### src/rtl/bus_uart_tx.sv
// Memory-mapped 8N1 UART transmitter with a TX FIFO, exposed as a 16-byte register window.
// Registers: TXDATA(+0), STATUS(+4), BAUD_DIV(+8), CTRL(+C); reads return one cycle after mem_read.
module bus_uart_tx #(
  parameter int               WIDTH       = 32,
  parameter logic [WIDTH-1:0] BASE_ADDR   = 32'h1000_0000,
  parameter int               FIFO_DEPTH  = 8,
  parameter logic [15:0]      DEFAULT_DIV = 16'd434
) (
  input  logic             clk,
  input  logic             reset,
  input  logic             mem_read,
  input  logic             mem_write,
  input  logic [WIDTH-1:0] addr_in,
  input  logic [WIDTH-1:0] data_in,
  input  logic [3:0]       byteen,
  output logic [WIDTH-1:0] mem_data_out,
  output logic             hit,
  output logic             tx,
  output logic             irq_empty
);
  localparam int AW = $clog2(FIFO_DEPTH);
  localparam logic [AW:0] DEPTH_C = (AW+1)'(FIFO_DEPTH);

  localparam logic [1:0] S_IDLE  = 2'd0;
  localparam logic [1:0] S_START = 2'd1;
  localparam logic [1:0] S_DATA  = 2'd2;
  localparam logic [1:0] S_STOP  = 2'd3;

  logic [7:0]    fifo_q [FIFO_DEPTH];
  logic [AW-1:0] wr_ptr_q, rd_ptr_q;
  logic [AW:0]   cnt_q;
  logic [15:0]   baud_q;
  logic          en_q, ie_q, ovr_q;
  logic [1:0]    state_q, state_d;
  logic [15:0]   tmr_q, tmr_d, per_q, per_d, per_new;
  logic [2:0]    bit_q, bit_d;
  logic [7:0]    shf_q, shf_d;
  logic          tx_q, tx_d;
  logic [WIDTH-1:0] rdata_q, rdata;
  logic          hit_q;

  logic       sel, wr_en, push_req, push, pop, full, empty, busy;
  logic [1:0] off;
  logic       unused_ok;

  assign sel      = (addr_in[WIDTH-1:4] == BASE_ADDR[WIDTH-1:4]);
  assign off      = addr_in[3:2];
  assign wr_en    = mem_write & sel;
  assign full     = (cnt_q == DEPTH_C);
  assign empty    = (cnt_q == '0);
  assign busy     = (state_q != S_IDLE);
  assign push_req = wr_en & (off == 2'd0) & byteen[0];
  // Full is judged on the pre-edge count, so a same-cycle pop cannot make room.
  assign push     = push_req & ~full;
  assign per_new  = (baud_q == 16'd0) ? 16'd1 : baud_q;
  assign unused_ok = ^{addr_in[1:0], data_in[WIDTH-1:16], byteen[3:2]};

  always_comb begin
    state_d = state_q;
    tmr_d   = tmr_q;
    bit_d   = bit_q;
    shf_d   = shf_q;
    per_d   = per_q;
    pop     = 1'b0;
    case (state_q)
      S_IDLE: if (en_q && !empty) begin
        pop     = 1'b1;
        state_d = S_START;
        shf_d   = fifo_q[rd_ptr_q];
        per_d   = per_new;
        tmr_d   = per_new - 16'd1;
      end
      S_START: if (tmr_q == 16'd0) begin
        state_d = S_DATA;
        tmr_d   = per_q - 16'd1;
        bit_d   = 3'd0;
      end else tmr_d = tmr_q - 16'd1;
      S_DATA: if (tmr_q == 16'd0) begin
        tmr_d = per_q - 16'd1;
        if (bit_q == 3'd7) state_d = S_STOP;
        else begin
          bit_d = bit_q + 3'd1;
          shf_d = shf_q >> 1;
        end
      end else tmr_d = tmr_q - 16'd1;
      default: if (tmr_q == 16'd0) state_d = S_IDLE;
               else tmr_d = tmr_q - 16'd1;
    endcase
    // Line level follows the next state so tx comes straight off a flop.
    tx_d = (state_d == S_START) ? 1'b0 : (state_d == S_DATA) ? shf_d[0] : 1'b1;
  end

  always_comb begin
    rdata = '0;
    case (off)
      2'd1: begin
        rdata[0]    = full;
        rdata[1]    = empty;
        rdata[2]    = busy;
        rdata[3]    = ovr_q;
        rdata[15:8] = 8'(cnt_q);
      end
      2'd2:    rdata[15:0] = baud_q;
      2'd3:    rdata[1:0]  = {ie_q, en_q};
      default: rdata = '0;
    endcase
  end

  always_ff @(posedge clk) begin
    if (push) fifo_q[wr_ptr_q] <= data_in[7:0];
  end

  always_ff @(posedge clk or posedge reset) begin
    if (reset) begin
      wr_ptr_q <= '0;
      rd_ptr_q <= '0;
      cnt_q    <= '0;
      baud_q   <= DEFAULT_DIV;
      en_q     <= 1'b1;
      ie_q     <= 1'b0;
      ovr_q    <= 1'b0;
      state_q  <= S_IDLE;
      tmr_q    <= '0;
      per_q    <= 16'd1;
      bit_q    <= '0;
      shf_q    <= '0;
      tx_q     <= 1'b1;
      rdata_q  <= '0;
      hit_q    <= 1'b0;
    end else begin
      state_q <= state_d;
      tmr_q   <= tmr_d;
      per_q   <= per_d;
      bit_q   <= bit_d;
      shf_q   <= shf_d;
      tx_q    <= tx_d;
      if (push) wr_ptr_q <= wr_ptr_q + 1'b1;
      if (pop)  rd_ptr_q <= rd_ptr_q + 1'b1;
      case ({push, pop})
        2'b10:   cnt_q <= cnt_q + 1'b1;
        2'b01:   cnt_q <= cnt_q - 1'b1;
        default: cnt_q <= cnt_q;
      endcase
      if (push_req && full) ovr_q <= 1'b1;
      else if (wr_en && off == 2'd1 && byteen[0] && data_in[3]) ovr_q <= 1'b0;
      if (wr_en && off == 2'd2) begin
        if (byteen[0]) baud_q[7:0]  <= data_in[7:0];
        if (byteen[1]) baud_q[15:8] <= data_in[15:8];
      end
      if (wr_en && off == 2'd3 && byteen[0]) begin
        en_q <= data_in[0];
        ie_q <= data_in[1];
      end
      if (mem_read) rdata_q <= sel ? rdata : '0;
      hit_q <= mem_read & sel;
    end
  end

  assign mem_data_out = rdata_q;
  assign hit          = hit_q;
  assign tx           = tx_q;
  assign irq_empty    = ie_q & empty & ~busy;
endmodule
### config.mk
export PLATFORM = ihp-sg13g2
export DESIGN_NAME = bus_uart_tx
export DESIGN_NICKNAME = d
export VERILOG_FILES = /design/src/rtl/bus_uart_tx.sv
export SDC_FILE = /design/constraint.sdc
export NUM_CORES = 1
export LEC_CHECK = 0
export ABC_AREA = 1
export ABC_CLOCK_PERIOD_IN_PS = 2300
export BUFFER_PORTS_ARGS = -buffer_cell sg13g2_buf_2
export CAP_MARGIN = 20
export CORE_MARGIN = 22
export CORE_UTILIZATION = 58
export CTS_CLUSTER_SIZE = 4
export DETAILED_ROUTE_END_ITERATION = 8
export MAX_ROUTING_LAYER = Metal4
export PLACE_DENSITY = 0.8
export SLEW_MARGIN = 20
export SYNTH_ARGS = -nofsm -noshare
export SYNTH_HDL_FRONTEND = slang
export SYNTH_SLANG_ARGS = --single-unit
### constraint.sdc
create_clock -name clk -period 2.3 [get_ports clk]
set_input_delay 0.115 -clock clk [delete_from_list [all_inputs] [get_ports clk]]
set_output_delay 0.115 -clock clk [all_outputs]
set_load 0.05 [all_outputs]
Word level (Yosys, flattened, before mapping)
Memories as Yosys holds them, arrays and structs flattened.
Index checks and enable logic that the tools add are counted.
W data, S select, Z words.
{"block": "totals", "register_bits": 108, "mem_bits_rw": 64, "input_bits": 72, "out_inout_bits": 35, "word_cells": 111, "mem_count": 1}
{"name": "fifo_q", "depth": 8, "word_bits": 8, "rd": 1, "rd_clocked_by_memory_dff": 0, "wr": 1, "line_no": "29", "text": "logic [7:0] fifo_q [FIFO_DEPTH];"}
{"block": "classes", "n_addsub": 8, "n_eq_ne": 17, "n_mux": 33, "bitwise_logic": 9, "reduce_logical": 26}
{"cell": "$mux W16", "count": 5}
{"cell": "$sub A16 B1 Y16 const B", "count": 3}
{"cell": "$logic_not A16 Y1", "count": 2}
{"cell": "$pmux W16 S2", "count": 1}
{"cell": "$pmux W8 S2", "count": 2}
{"cell": "$eq A28 B25 Y1 const B", "count": 1}
{"cell": "$mux W8", "count": 3}
{"cell": "$pmux W2 S3", "count": 2}
{"cell": "$eq A2 B2 Y1 const B", "count": 5}
{"cell": "$mux W2", "count": 5}
{"cell": "$reduce_bool A2 Y1", "count": 5}
{"cell": "$add A3 B1 Y3 const B", "count": 3}
{"cell": "$mux W3", "count": 3}
{"cell": "$eq A2 B1 Y1 const B", "count": 4}
{"cell": "$logic_and A1 B1 Y1", "count": 8}
{"cell": "$mux W1", "count": 8}
{"cell": "$ne A2 B2 Y1 const B", "count": 4}
{"cell": "$pmux W4 S2", "count": 1}
{"cell": "$reduce_and A2 Y1", "count": 4}
{"cell": "$reduce_and A4 Y1", "count": 2}
{"cell": "$and A1 B1 Y1", "count": 7}
{"cell": "$pmux W3 S2", "count": 1}
{"cell": "$add A4 B1 Y4 const B", "count": 1}
{"cell": "$eq A4 B4 Y1 const B", "count": 1}
{"cell": "other kinds (10)", "count": 12}

Logic depth before layout (Yosys ltp)
Gate-level depths: netlist of run 1.
{"block": "logic_depth", "depth_word": 8, "ltp_mapped": 20, "depth_no_buf": 18}

Least setup slack after synthesis of run 1
No wires, ideal clock.
{"block": "synth_path", "path_type": "reg-to-reg", "startpoint": "reg tmr_q[0]", "endpoint": "reg tmr_q[11]", "setup_ns": 0.122, "arrival_time_ns": 1.736, "t_required_ns": 2.178, "setup_slack_ns": 0.442, "path_stages_with_launch": 21, "n_path_buf": 3, "period_less_slack_ns": 1.858, "cell_sequence": "dfrbpq_1 nor2_2 nand2_2 nor2_2 nand2_2 nor2_2 nand2_2 nor2_2 nand3_1 nor3_2 nand3_1 buf_4 nor2_2 nand2_2 buf_8 nor2_2 nand2_1 nand2_1 buf_8 nor2_1 a21oi_1"}
{"block": "synth_between", "elab_chain_cells": 3, "word_cells_on_any_way": 7, "cone_classes": "add/sub: 1; eq/ne: 1; mux: 3; reduce/logical: 2"}
{"element": "start: declaration", "line_no": "35", "text": "logic [15:0] tmr_q, tmr_d, per_q, per_d, per_new;"}
{"element": "start signal: assignment", "line_no": "132", "text": "tmr_q <= tmr_d;"}
{"element": "$sub A16 B1 Y16 or $logic_not A16 Y1 (tied branches)"}
{"element": "$mux W16, or another cell as far along", "line_no": "86", "text": "default: if (tmr_q == 16'd0) state_d = S_IDLE;"}
{"element": "$pmux W16 S2 or $reduce_and A2 Y1 (tied branches)"}
Several ways; a longest one is shown, not always the timed one. The select of a mux whose other input is x is not followed.
A chain may end at the register's enable or synchronous reset.

Worst setup path after layout of run 1
{"block": "layout_path", "startpoint": "reg tmr_q[0]", "endpoint": "reg shf_q[1]"}
{"block": "layout_between", "elab_chain_cells": 3}
{"element": "$logic_not A16 Y1", "line_no": "78", "text": "S_DATA: if (tmr_q == 16'd0) begin"}
{"element": "$ne A2 B2 Y1 (no source line)"}
{"element": "$reduce_and A4 Y1 (no source line)"}
{"element": "end signal: assignment", "line_no": "126", "text": "shf_q <= '0;"}
{"element": "end signal: assignment", "line_no": "135", "text": "shf_q <= shf_d;"}
{"element": "end: declaration", "line_no": "37", "text": "logic [7:0] shf_q, shf_d;"}
No other way between the ends.

==> impl_metrics.ini, run 1 <==
[drt]
via_per_inst = 5.857
first_iter_violations = 429
postRouteAntennaNets = 0
firstDrtPassIters = 5
finalWirelength_um = 29230
wire_per_inst_um = 23.46
vias = 7298
route.detailed.drc = 0

[global_routing]
grt_pass1_vias = 7190
grtUsageTotal_pct = 13.09
use_metal4_pct = 0.1702
grt_max_degree = 17
metal3_usage_pct = 12.98
overflow = 0
grt_pass1_wl_um = 46380
busiest_layer = Metal2
grtUsagemetal2_pct = 26.16
antenna_found_initial = 0

[die]
fp.dieW_um = 204.4
start_util_pct = 58.66
io_pins = 107
dieHeight_um = 204.4
die_area_mm2 = 0.04180
nWellTaps = 0
placementRows = 42
core_mm2 = 0.02545

[setup_path]
crit_path_start_kind = flip-flop
criticalPathCategory = flip-flop to flip-flop
worstPathMaxFanout = 7
endpoint_kind = flip-flop
critPathArrivalTime_ps = 2300
r2r_setup_slack_ps = 240
critical_path_required_ps = 2540

[timing]
setup_viol = 0
setup_ws_ps = 243.3
drv_slew = 0
final.setup.tns_ps = 0
fin_crit_ps = 2057
slew_headroom_pct = 80.99
max_freq_mhz = 486.2
drv_fanout = 1
finClkSkew_ps = 6.914
hold_viol = 0
rsz0062_at_grt = false
tightest_slew_ps = 476.7
min_period_over_period_pct = 89.42

[synthesis]
yosysTopAreaCell = dfrbpq_1
syn_avg_cell_area_um2 = 14.77
synthMostInstantiatedCell = nand2_1
ys_ff_latch = 156
ys_seq_area_share_pct = 51.19
synth_cells = 1011
synth-main-ff-cell = dfrbpq_1
ys_warn_count = 1
synthTopCellsByArea = dfrbpq_1, nand2_1, o21ai_1, nand3_1, inv_1
synthTopCellsByCount = nand2_1, dfrbpq_1, o21ai_1, inv_1, nand3_1
synth_cell_types = 32
netlist_area_mm2 = 0.01493
netlist.area_leader.share_pct = 51.19

[final_layout]
synthToLayoutAreaGrowth_pct = 20.57
drive_gt1_share_pct = 12.20
diodes = 0
multi_input_area_mm2 = 0.006223
design_area_mm2 = 0.01800
ff_latch_area_mm2 = 0.007642
nNetsFinal = 1316
fill_cells = 1174

[clocking]
cts_tree = built
root_buffer = buf_8
cts_buffer_depth = 3
cts_buffers = 49
cts_sinks = 156
clk_latency_ps = 370
cts_resized = 0
h-tree-depth = 5
clk_pin_slew_worst_paths_ps = 30

[run_status]
status = complete, but fails checks
violations = max-fanout violations

[power]
combPwrFrac_pct = 2.3
seq_power_share_pct = 54.0
power_density_mw_per_mm2 = 377.6
clockPowerShare_pct = 43.7
p_sw_share_pct = 14.87
ir_worst_vdd_v = 0.009910
internal_power_mw = 5.786
power.leakage_nw = 581.8
p_sw_mw = 1.011

[job]
drv_cap = 0

[worst_hold_path]
hold_path.class = primary input to flip-flop

[place]
place_ws_ps = 197.8
gp_congestion = 0.6211
dp_hpwl_um = 21850
numPortBuffers = 70
dpl_cell_area_mm2 = 0.01617
==> placed cells by master, fill, tap and decap left out <==
cell / synthesis / layout
a21o_1: 1 / 1
a21oi_1: 45 / 45
a21oi_2: 1 / 1
a221oi_1: 2 / 2
a22oi_1: 19 / 19
buf_1: 58 / 76
buf_16: 0 / 16
buf_2: 2 / 76
buf_4: 3 / 1
buf_8: 3 / 33
dfrbpq_1: 156 / 156
dlygate4sd3_1: 0 / 17
inv_1: 88 / 92
inv_2: 1 / 1
inv_4: 1 / 1
mux2_1: 9 / 9
nand2_1: 216 / 216
nand2_2: 7 / 7
nand2b_1: 44 / 44
nand3_1: 69 / 69
nand3b_1: 5 / 5
nand4_1: 8 / 8
nor2_1: 66 / 66
nor2_2: 13 / 13
nor2b_1: 9 / 9
nor3_1: 8 / 8
nor3_2: 3 / 3
nor4_1: 9 / 9
o21ai_1: 132 / 132
or4_1: 1 / 1
tiehi: 1 / 64
tielo: 1 / 16
xnor2_1: 27 / 27
xor2_1: 3 / 3
==> registers in the layout, indices dropped and copies added, names as in the netlist, 2 cells and up <==
register	cells
mem_data_out	16
tmr_q	16
wr_ptr_q	3
cnt_q	4
fifo_q	64
per_q	16
state_q	2
bit_q	3
baud_q	16
rd_ptr_q	3
shf_q	8
==> cell type report <==
cell class,count,share of cell area (%)
Sequential cell,156,42.45
Timing Repair Buffer,170,8.516
Multi-Input combinational cell,697,34.57
Clock buffer,49,8.355
Tie cell,80,3.225
Clock inverter,4,0.1209
Inverter,90,2.762
==> power groups by stage <==
| stage | clock (mW) | sequential (mW) | combinational, mW |
|---|---|---|---|
| floorplan | 0 | 3.71 | 0.0777 |
| global placement | 0 | 3.70 | 0.129 |
| detailed placement | 0 | 3.70 | 0.131 |
| CTS | 2.99 | 3.67 | 0.150 |
| global route | 3.12 | 3.67 | 0.169 |
| finish | 2.97 | 3.67 | 0.155 |
==> repair_timing <==
item,4_1_cts,5_1_grt
hold buffers,17,0
hold endpoints to repair,22,0
setup buffers,0,4
endpoints found under the setup margin,0,14
==> final timing paths <==
path                              start      endpoint  cells after the start
setup / recovery               tmr_q[0]      shf_q[1]                     19
max in group asynchronous         reset     baud_q[2]                      5
min in group asynchronous         reset      per_q[6]                      2
hold / removal                byteen[0]         ovr_q                      4
setup reg to reg               tmr_q[0]      shf_q[1]                     19
hold reg to reg            fifo_q[0][4]  fifo_q[0][4]                      2
==> stage by stage <==
| stage | hold slack [ps] | instances | utilization (%) | power, mW |
|---|---|---|---|---|
| after global placement | 260.8 | 1172 | 63.53 | 3.831 |
| after detailed placement | 270.2 | 1172 | 63.53 | 3.833 |
| after CTS | 15.24 | 1242 | 70.62 | 6.814 |
| after global routing | 31.55 | 1246 | 70.73 | 6.954 |
| final | 38.07 | 1246 | 70.73 | 6.797 |
| after floorplan | 196.5 | 1089 | - | 3.785 |
==> cell families (layout without fill, tap and decap cells) <==
logic type / after synthesis / count (layout) / share of synthesized area (%)
multiplexers: 9 / 9 / 1.094
buffers and inverters: 156 / 313 / 7.036
AND/OR/NAND/NOR: 458 / 458 / 25.16
flip-flops: 156 / 156 / 51.19
XOR/XNOR: 30 / 30 / 2.917
AO/OA/AOI/OAI: 200 / 200 / 12.51
other: 2 / 80 / 0.09722
==> worst max-delay path, stage by stage (launching register included) <==
cell	delay (ps)
dfrbpq_1	210
nor2_2	100
nand2_2	80
nor2_2	90
nand2_2	70
nor2_2	80
nand2_2	60
nor2_2	90
nand3_1	120
nor3_2	100
nand3_1	170
buf_1	120
buf_1	80
nor3_2	60
buf_2	140
nand2_2	110
inv_4	70
nor2_2	70
nand2_1	50
nand3_1	60
==> layer usage <==
layer / vias to the layer above / routed length (µm)
Metal1: 3805 / -
Metal2: 3283 / 16860
Metal3: 210 / 11110
Metal4: 0 / 1254
Metal5: - / 0
Power figures use the tool's default switching activity.
==> run 2: changes to the inputs <==
ABC_AREA = not set   (was 1)
CORE_UTILIZATION = 59   (was 58)
PLACE_DENSITY = 0.81   (was 0.8)
SLEW_MARGIN = not set   (was 20)
==> impl_metrics.ini, run 2 <==
[synthesis]
netlist_area_mm2 = 0.01511
synthTopCellsByArea = dfrbpq_1, mux2_1, buf_1, mux4_1, o21ai_1
synthTopCellsByCount = dfrbpq_1, mux2_1, buf_1, o21ai_1, nor3_1
synth_cell_types = 36
ys_ff_latch = 156
ys_warn_count = 1
netlist.area_leader.share_pct = 50.58
synth_cells = 796
syn_avg_cell_area_um2 = 18.98
synthMostInstantiatedCell = dfrbpq_1
ys_seq_area_share_pct = 50.58
synth-main-ff-cell = dfrbpq_1
yosysTopAreaCell = dfrbpq_1

[final_layout]
fill_cells = 1059
synthToLayoutAreaGrowth_pct = 17.45
final_cell_mix = dfrbpq_1, mux2_1, buf_2
top_register = fifo_q
largest_reg_flops = 64
layoutNonFillerInstCount = 976
drive_gt1_share_pct = 13.42
diodes = 0
final_core_util_pct = 69.93
final_common_cell = dfrbpq_1
ff_latch_area_mm2 = 0.007642
nNetsFinal = 1046
multi_input_area_mm2 = 0.006434

[global_routing]
overflow = 0
grt_max_degree = 17
grt_pass1_wl_um = 45020
metal3_usage_pct = 14.05
grtUsagemetal2_pct = 24.25
grt_pass1_vias = 6520
grtUsageTotal_pct = 12.90
use_metal4_pct = 0.06397
antenna_found_initial = 0
busiest_layer = Metal2

[clocking]
cts_sinks = 156
root_buffer = buf_8
cts_buffer_depth = 3
cts_buffers = 49
h-tree-depth = 5
clk_pin_slew_worst_paths_ps = 20
cts_resized = 0
cts_setup_buffers = 0
clk_latency_ps = 370
cts_tree = built

[setup_path]
worstPathMaxFanout = 8
endpoint_kind = flip-flop
criticalPathCategory = flip-flop to flip-flop
crit_buf_inv = 1
crit_chain = nor3_1, and2_1, or2_1, or4_1, nor4_1, buf_1, mux2_1
critPathArrivalTime_ps = 2050
crit_path_start_kind = flip-flop
crit_path_top_delay_cell = buf_1
crit_path_max_incr_delay_ps = 310
r2r_setup_slack_ps = 500
crit_start = cnt_q[0]
cpLargestDelayFamily = simple AND/OR/NAND/NOR gates
r2r_start = cnt_q[0]
critical_path_required_ps = 2550

[power]
p_sw_mw = 1.017
clockPowerShare_pct = 44.1
ir_worst_vdd_v = 0.003340
power_density_mw_per_mm2 = 381.4
combPwrFrac_pct = 2.2
p_sw_share_pct = 15.03
power.leakage_nw = 611.9
seq_power_share_pct = 53.7
internal_power_mw = 5.751

[die]
placementRows = 42
io_pins = 107
nWellTaps = 0
die_area_mm2 = 0.04163
core_mm2 = 0.02538
start_util_pct = 59.55
fp.dieW_um = 204.0
dieHeight_um = 204.0

[timing]
max_freq_mhz = 555.7
min_period_over_period_pct = 78.25
fin_crit_ps = 1800
setup_viol = 0
tightest_slew_ps = 545.0
slew_headroom_pct = 78.27
drv_fanout = 1
final.setup.tns_ps = 0
rsz0062_at_grt = false
finClkSkew_ps = 5.389
drv_slew = 0
hold_viol = 0

[drt]
route.metal4.wl_um = 797
via_per_inst = 6.496
firstDrtPassIters = 4
route.detailed.drc = 0
wl_metal3_um = 12210
finalWirelength_um = 29020
wl_metal2_um = 16010
vias = 6340
postRouteAntennaNets = 0
wire_per_inst_um = 29.74
first_iter_violations = 365

[run_status]
status = complete, but fails checks
violations = max-fanout violations

[job]
drv_cap = 0

[worst_hold_path]
hp-start = addr_in[6]
hold_path.class = primary input to flip-flop

[place]
dp_hpwl_um = 20810
numPortBuffers = 70
dp_cells = 905
gp_congestion = 0.7751
## run 2: area by class of cell
class                   instances  share of cell area (%)
clock buffers                  49                   8.476
clock inverters                 4                  0.1227
inverters                      28                  0.8588
multi-input cells             505                   36.25
flip-flops and latches        156                   43.06
tie cells                      80                   3.272
repair buffers                154                   7.954
## run 2: cell families (layout without fill, tap and decap cells)
kind of cell | after synthesis | count (layout) | share of synthesized area [%]
AOI/OAI and AO/OA | 135 | 135 | 9.168
other | 2 | 80 | 0.09607
DFF | 156 | 156 | 50.58
buffers and inverters | 133 | 235 | 6.749
and+or+nand+nor | 225 | 225 | 14.67
xor gates and xnor gates | 33 | 33 | 3.170
muxes | 112 | 112 | 15.56
## run 2: power by group through the flow
stage	sequential (mW)	combinational (mW)	clock, mW
after floorplan	3.67	0.0798	0
after global placement	3.67	0.121	0
after detailed placement	3.67	0.123	0
after CTS	3.64	0.142	2.99
after global routing	3.63	0.161	3.12
final	3.64	0.149	2.98
## run 2: layer usage
layer | vias up | part of all wire [%]
Metal5 | - | 0
Metal4 | 0 | 2.7
Metal3 | 153 | 42
Metal2 | 2966 | 55
Metal1 | 3221 | -
## run 2: through the flow
stage	setup WS (ps)	total power, mW	hold slack (ps)	area, µm²
after floorplan	388.9	3.752	196.7	15680
after global placement	456.3	3.787	257.3	15930
after detailed placement	394.4	3.789	260.9	15930
after CTS	509.9	6.767	2.307	17750
after global routing	382.6	6.920	3.557	17750
final	500.3	6.769	17.25	17750
## run 2: final timing paths
check | end | depth (start not counted)
worst max register to register | fifo_q[3][1] | 7
worst min-delay path | hit | 4
min in group asynchronous | mem_data_out[2] | 2
worst min register to register | shf_q[7] | 2
max in group asynchronous | tx | 5
worst max-delay path | fifo_q[3][1] | 7
## run 2: repair_timing
item / CTS / global route
setup endpoints to repair: 0 / 0
hold buffers: 18 / 0
endpoints found under the hold margin: 33 / 0
## run 2: worst reg2reg max path, delay by kind of cell (launching register included)
kind | cells | stage delay (ps)
buf+inv | 1 | 310
flops | 1 | 280
mux | 1 | 230
simple gates | 5 | 860
==> run 3: changes to the inputs <==
ABC_AREA = 1   (was not set)
ABC_CLOCK_PERIOD_IN_PS = 1500   (was 2300)
CORE_UTILIZATION = 53   (was 59)
PLACE_DENSITY = 0.77   (was 0.81)
clock period = 1.5 ns   (was 2.3 ns; I/O delays follow)
==> impl_metrics.ini, run 3 (synthesized netlist as in run 1, its figures left out) <==
[run_status]
status = complete, but fails checks
violations = max-fanout violations, negative setup slack

[drt]
wire_per_inst_um = 22.98
firstDrtPassIters = 4
first_iter_violations = 496
via_per_inst = 5.693
postRouteAntennaNets = 0
finalWirelength_um = 32590
vias = 8073
route.detailed.drc = 0

[timing]
rsz0062_at_grt = true
hold_viol = 0
setup_ws_ps = -377.4
final.setup.tns_ps = -9271
drv_slew = 0
hold_slack_ps = 43.83
fin_crit_ps = 1877
finClkSkew_ps = 7.610
slew_headroom_pct = 86.60
tightest_slew_ps = 335.9
min_period_over_period_pct = 125.2
setup_viol = 30
max_freq_mhz = 532.7
drv_fanout = 1

[global_routing]
grtUsageTotal_pct = 13.57
antenna_found_initial = 0
grt_max_degree = 17
overflow = 0
grt_pass1_wl_um = 51390
grt_pass1_vias = 7862

[setup_path]
critPathCapture = tmr_q[12]
critPathArrivalTime_ps = 2120
crit_chain = nor2_2, nand2_2, nor2_2, nand2_2, nor2_2, nand2_2, nor2_2, nand3_1, nor3_2, nand3_1, nor2_2, nand2_2, nor2_2, a21oi_2, buf_8, nor2_2, a21oi_2
criticalPathCategory = flip-flop to flip-flop
crit_top_cell = nor2_2
crit_path_max_incr_delay_ps = 190
r2r_start = tmr_q[1]
critical_path_required_ps = 1740
ff2ff_path_depth = 17
crit_start = tmr_q[1]
endpoint_kind = flip-flop
r2r_setup_slack_ps = -380
crit_path_start_kind = flip-flop
worstPathMaxFanout = 8
r2r-end = tmr_q[12]
crit_path_top_delay_cell = dfrbpq_2

[worst_hold_path]
hold_path.class = primary input to flip-flop

[final_layout]
design_area_mm2 = 0.01975
drive_gt1_share_pct = 15.94
layoutNonFillerInstCount = 1418
fill_cells = 1289
nNetsFinal = 1487
diodes = 0
final_common_cell = buf_1
synthToLayoutAreaGrowth_pct = 32.30
final_cell_mix = buf_1, nand2_1, dfrbpq_1
largest_reg_flops = 64
top_register = fifo_q

[clocking]
root_buffer = buf_8
cts_buffers = 49
h-tree-depth = 5
cts_tree = built
clk_pin_slew_worst_paths_ps = 30
cts_sinks = 156
cts_buffer_depth = 3
clk_latency_ps = 370

[power]
power_density_mw_per_mm2 = 530.8
ir_worst_vdd_v = 0.01946
power.leakage_nw = 646.5

[die]
dieHeight_um = 211.8
nWellTaps = 0
die_area_mm2 = 0.04488
fp.dieW_um = 211.8
io_pins = 107
start_util_pct = 53.59
placementRows = 44
core_mm2 = 0.02786

[place]
dpl_cell_area_mm2 = 0.01744
dp_hpwl_um = 23860
numPortBuffers = 70
place_ws_ps = -254.5
gp_congestion = 0.5925
dp_cells = 1305

[job]
drv_cap = 0
==> run 3: cell type report <==
type	count	area, µm²	share of cell area, %
flip-flops and latches	156	7646	38.71
tie cells	80	580.6	2.939
clock buffers	50	1511	7.651
clock inverters	4	21.77	0.1102
inverters	90	500.8	2.535
multi-input cells	697	6349	32.14
repair buffers	341	3144	15.92
==> run 3: metal layers <==
metal	vias to the layer above	wire length [µm]	global-route usage, %
Metal4	0	1766	0.3080
Metal5	-	0	-
Metal3	269	11570	12.56
Metal2	3643	19250	28.16
Metal1	4161	-	-
==> run 3: critical path: cells and delay by family (launching register included) <==
| family | cells | cell delay (ps) |
|---|---|---|
| AO/OA/AOI/OAI | 2 | 190 |
| buffers and inverters | 1 | 130 |
| flip-flops | 1 | 190 |
| AND/OR/NAND/NOR | 14 | 1250 |
==> run 3: what timing repair did <==
| item | in CTS | in global routing |
|---|---|---|
| gates resized for setup | 9 | 25 |
| hold buffers | 20 | 0 |
| setup buffers | 34 | 10 |
| pin swaps | 10 | 19 |
| endpoints found under the hold margin | 33 | 0 |
| endpoints found under the setup margin | 30 | 40 |
==> run 3: how the worst min path moves through the flow <==
| stage | start | endpoint | slack, ps | cells after the start |
|---|---|---|---|---|
| finish | byteen[0] | ovr_q | 40 | 5 |
| global route | byteen[0] | ovr_q | 40 | 5 |
| CTS | byteen[0] | ovr_q | 20 | 5 |
| detailed placement | data_in[0] | en_q | 230 | 2 |
| global placement | data_in[0] | en_q | 230 | 2 |
| floorplan | data_in[0] | en_q | 160 | 1 |
==> run 3: power breakdown <==
group | internal (mW) | switching (mW)
Clock | 3.17 | 1.42
Combinational | 0.0894 | 0.170
Sequential | 5.63 | 0.00000000462
Total | 8.89 | 1.59
==> run 3: stage by stage <==
step,power [mW],util [%]
global route,10.72,70.90
detailed placement,5.891,62.58
floorplan,5.797,-
global placement,5.888,62.58
CTS,10.48,70.26
finish,10.49,70.90
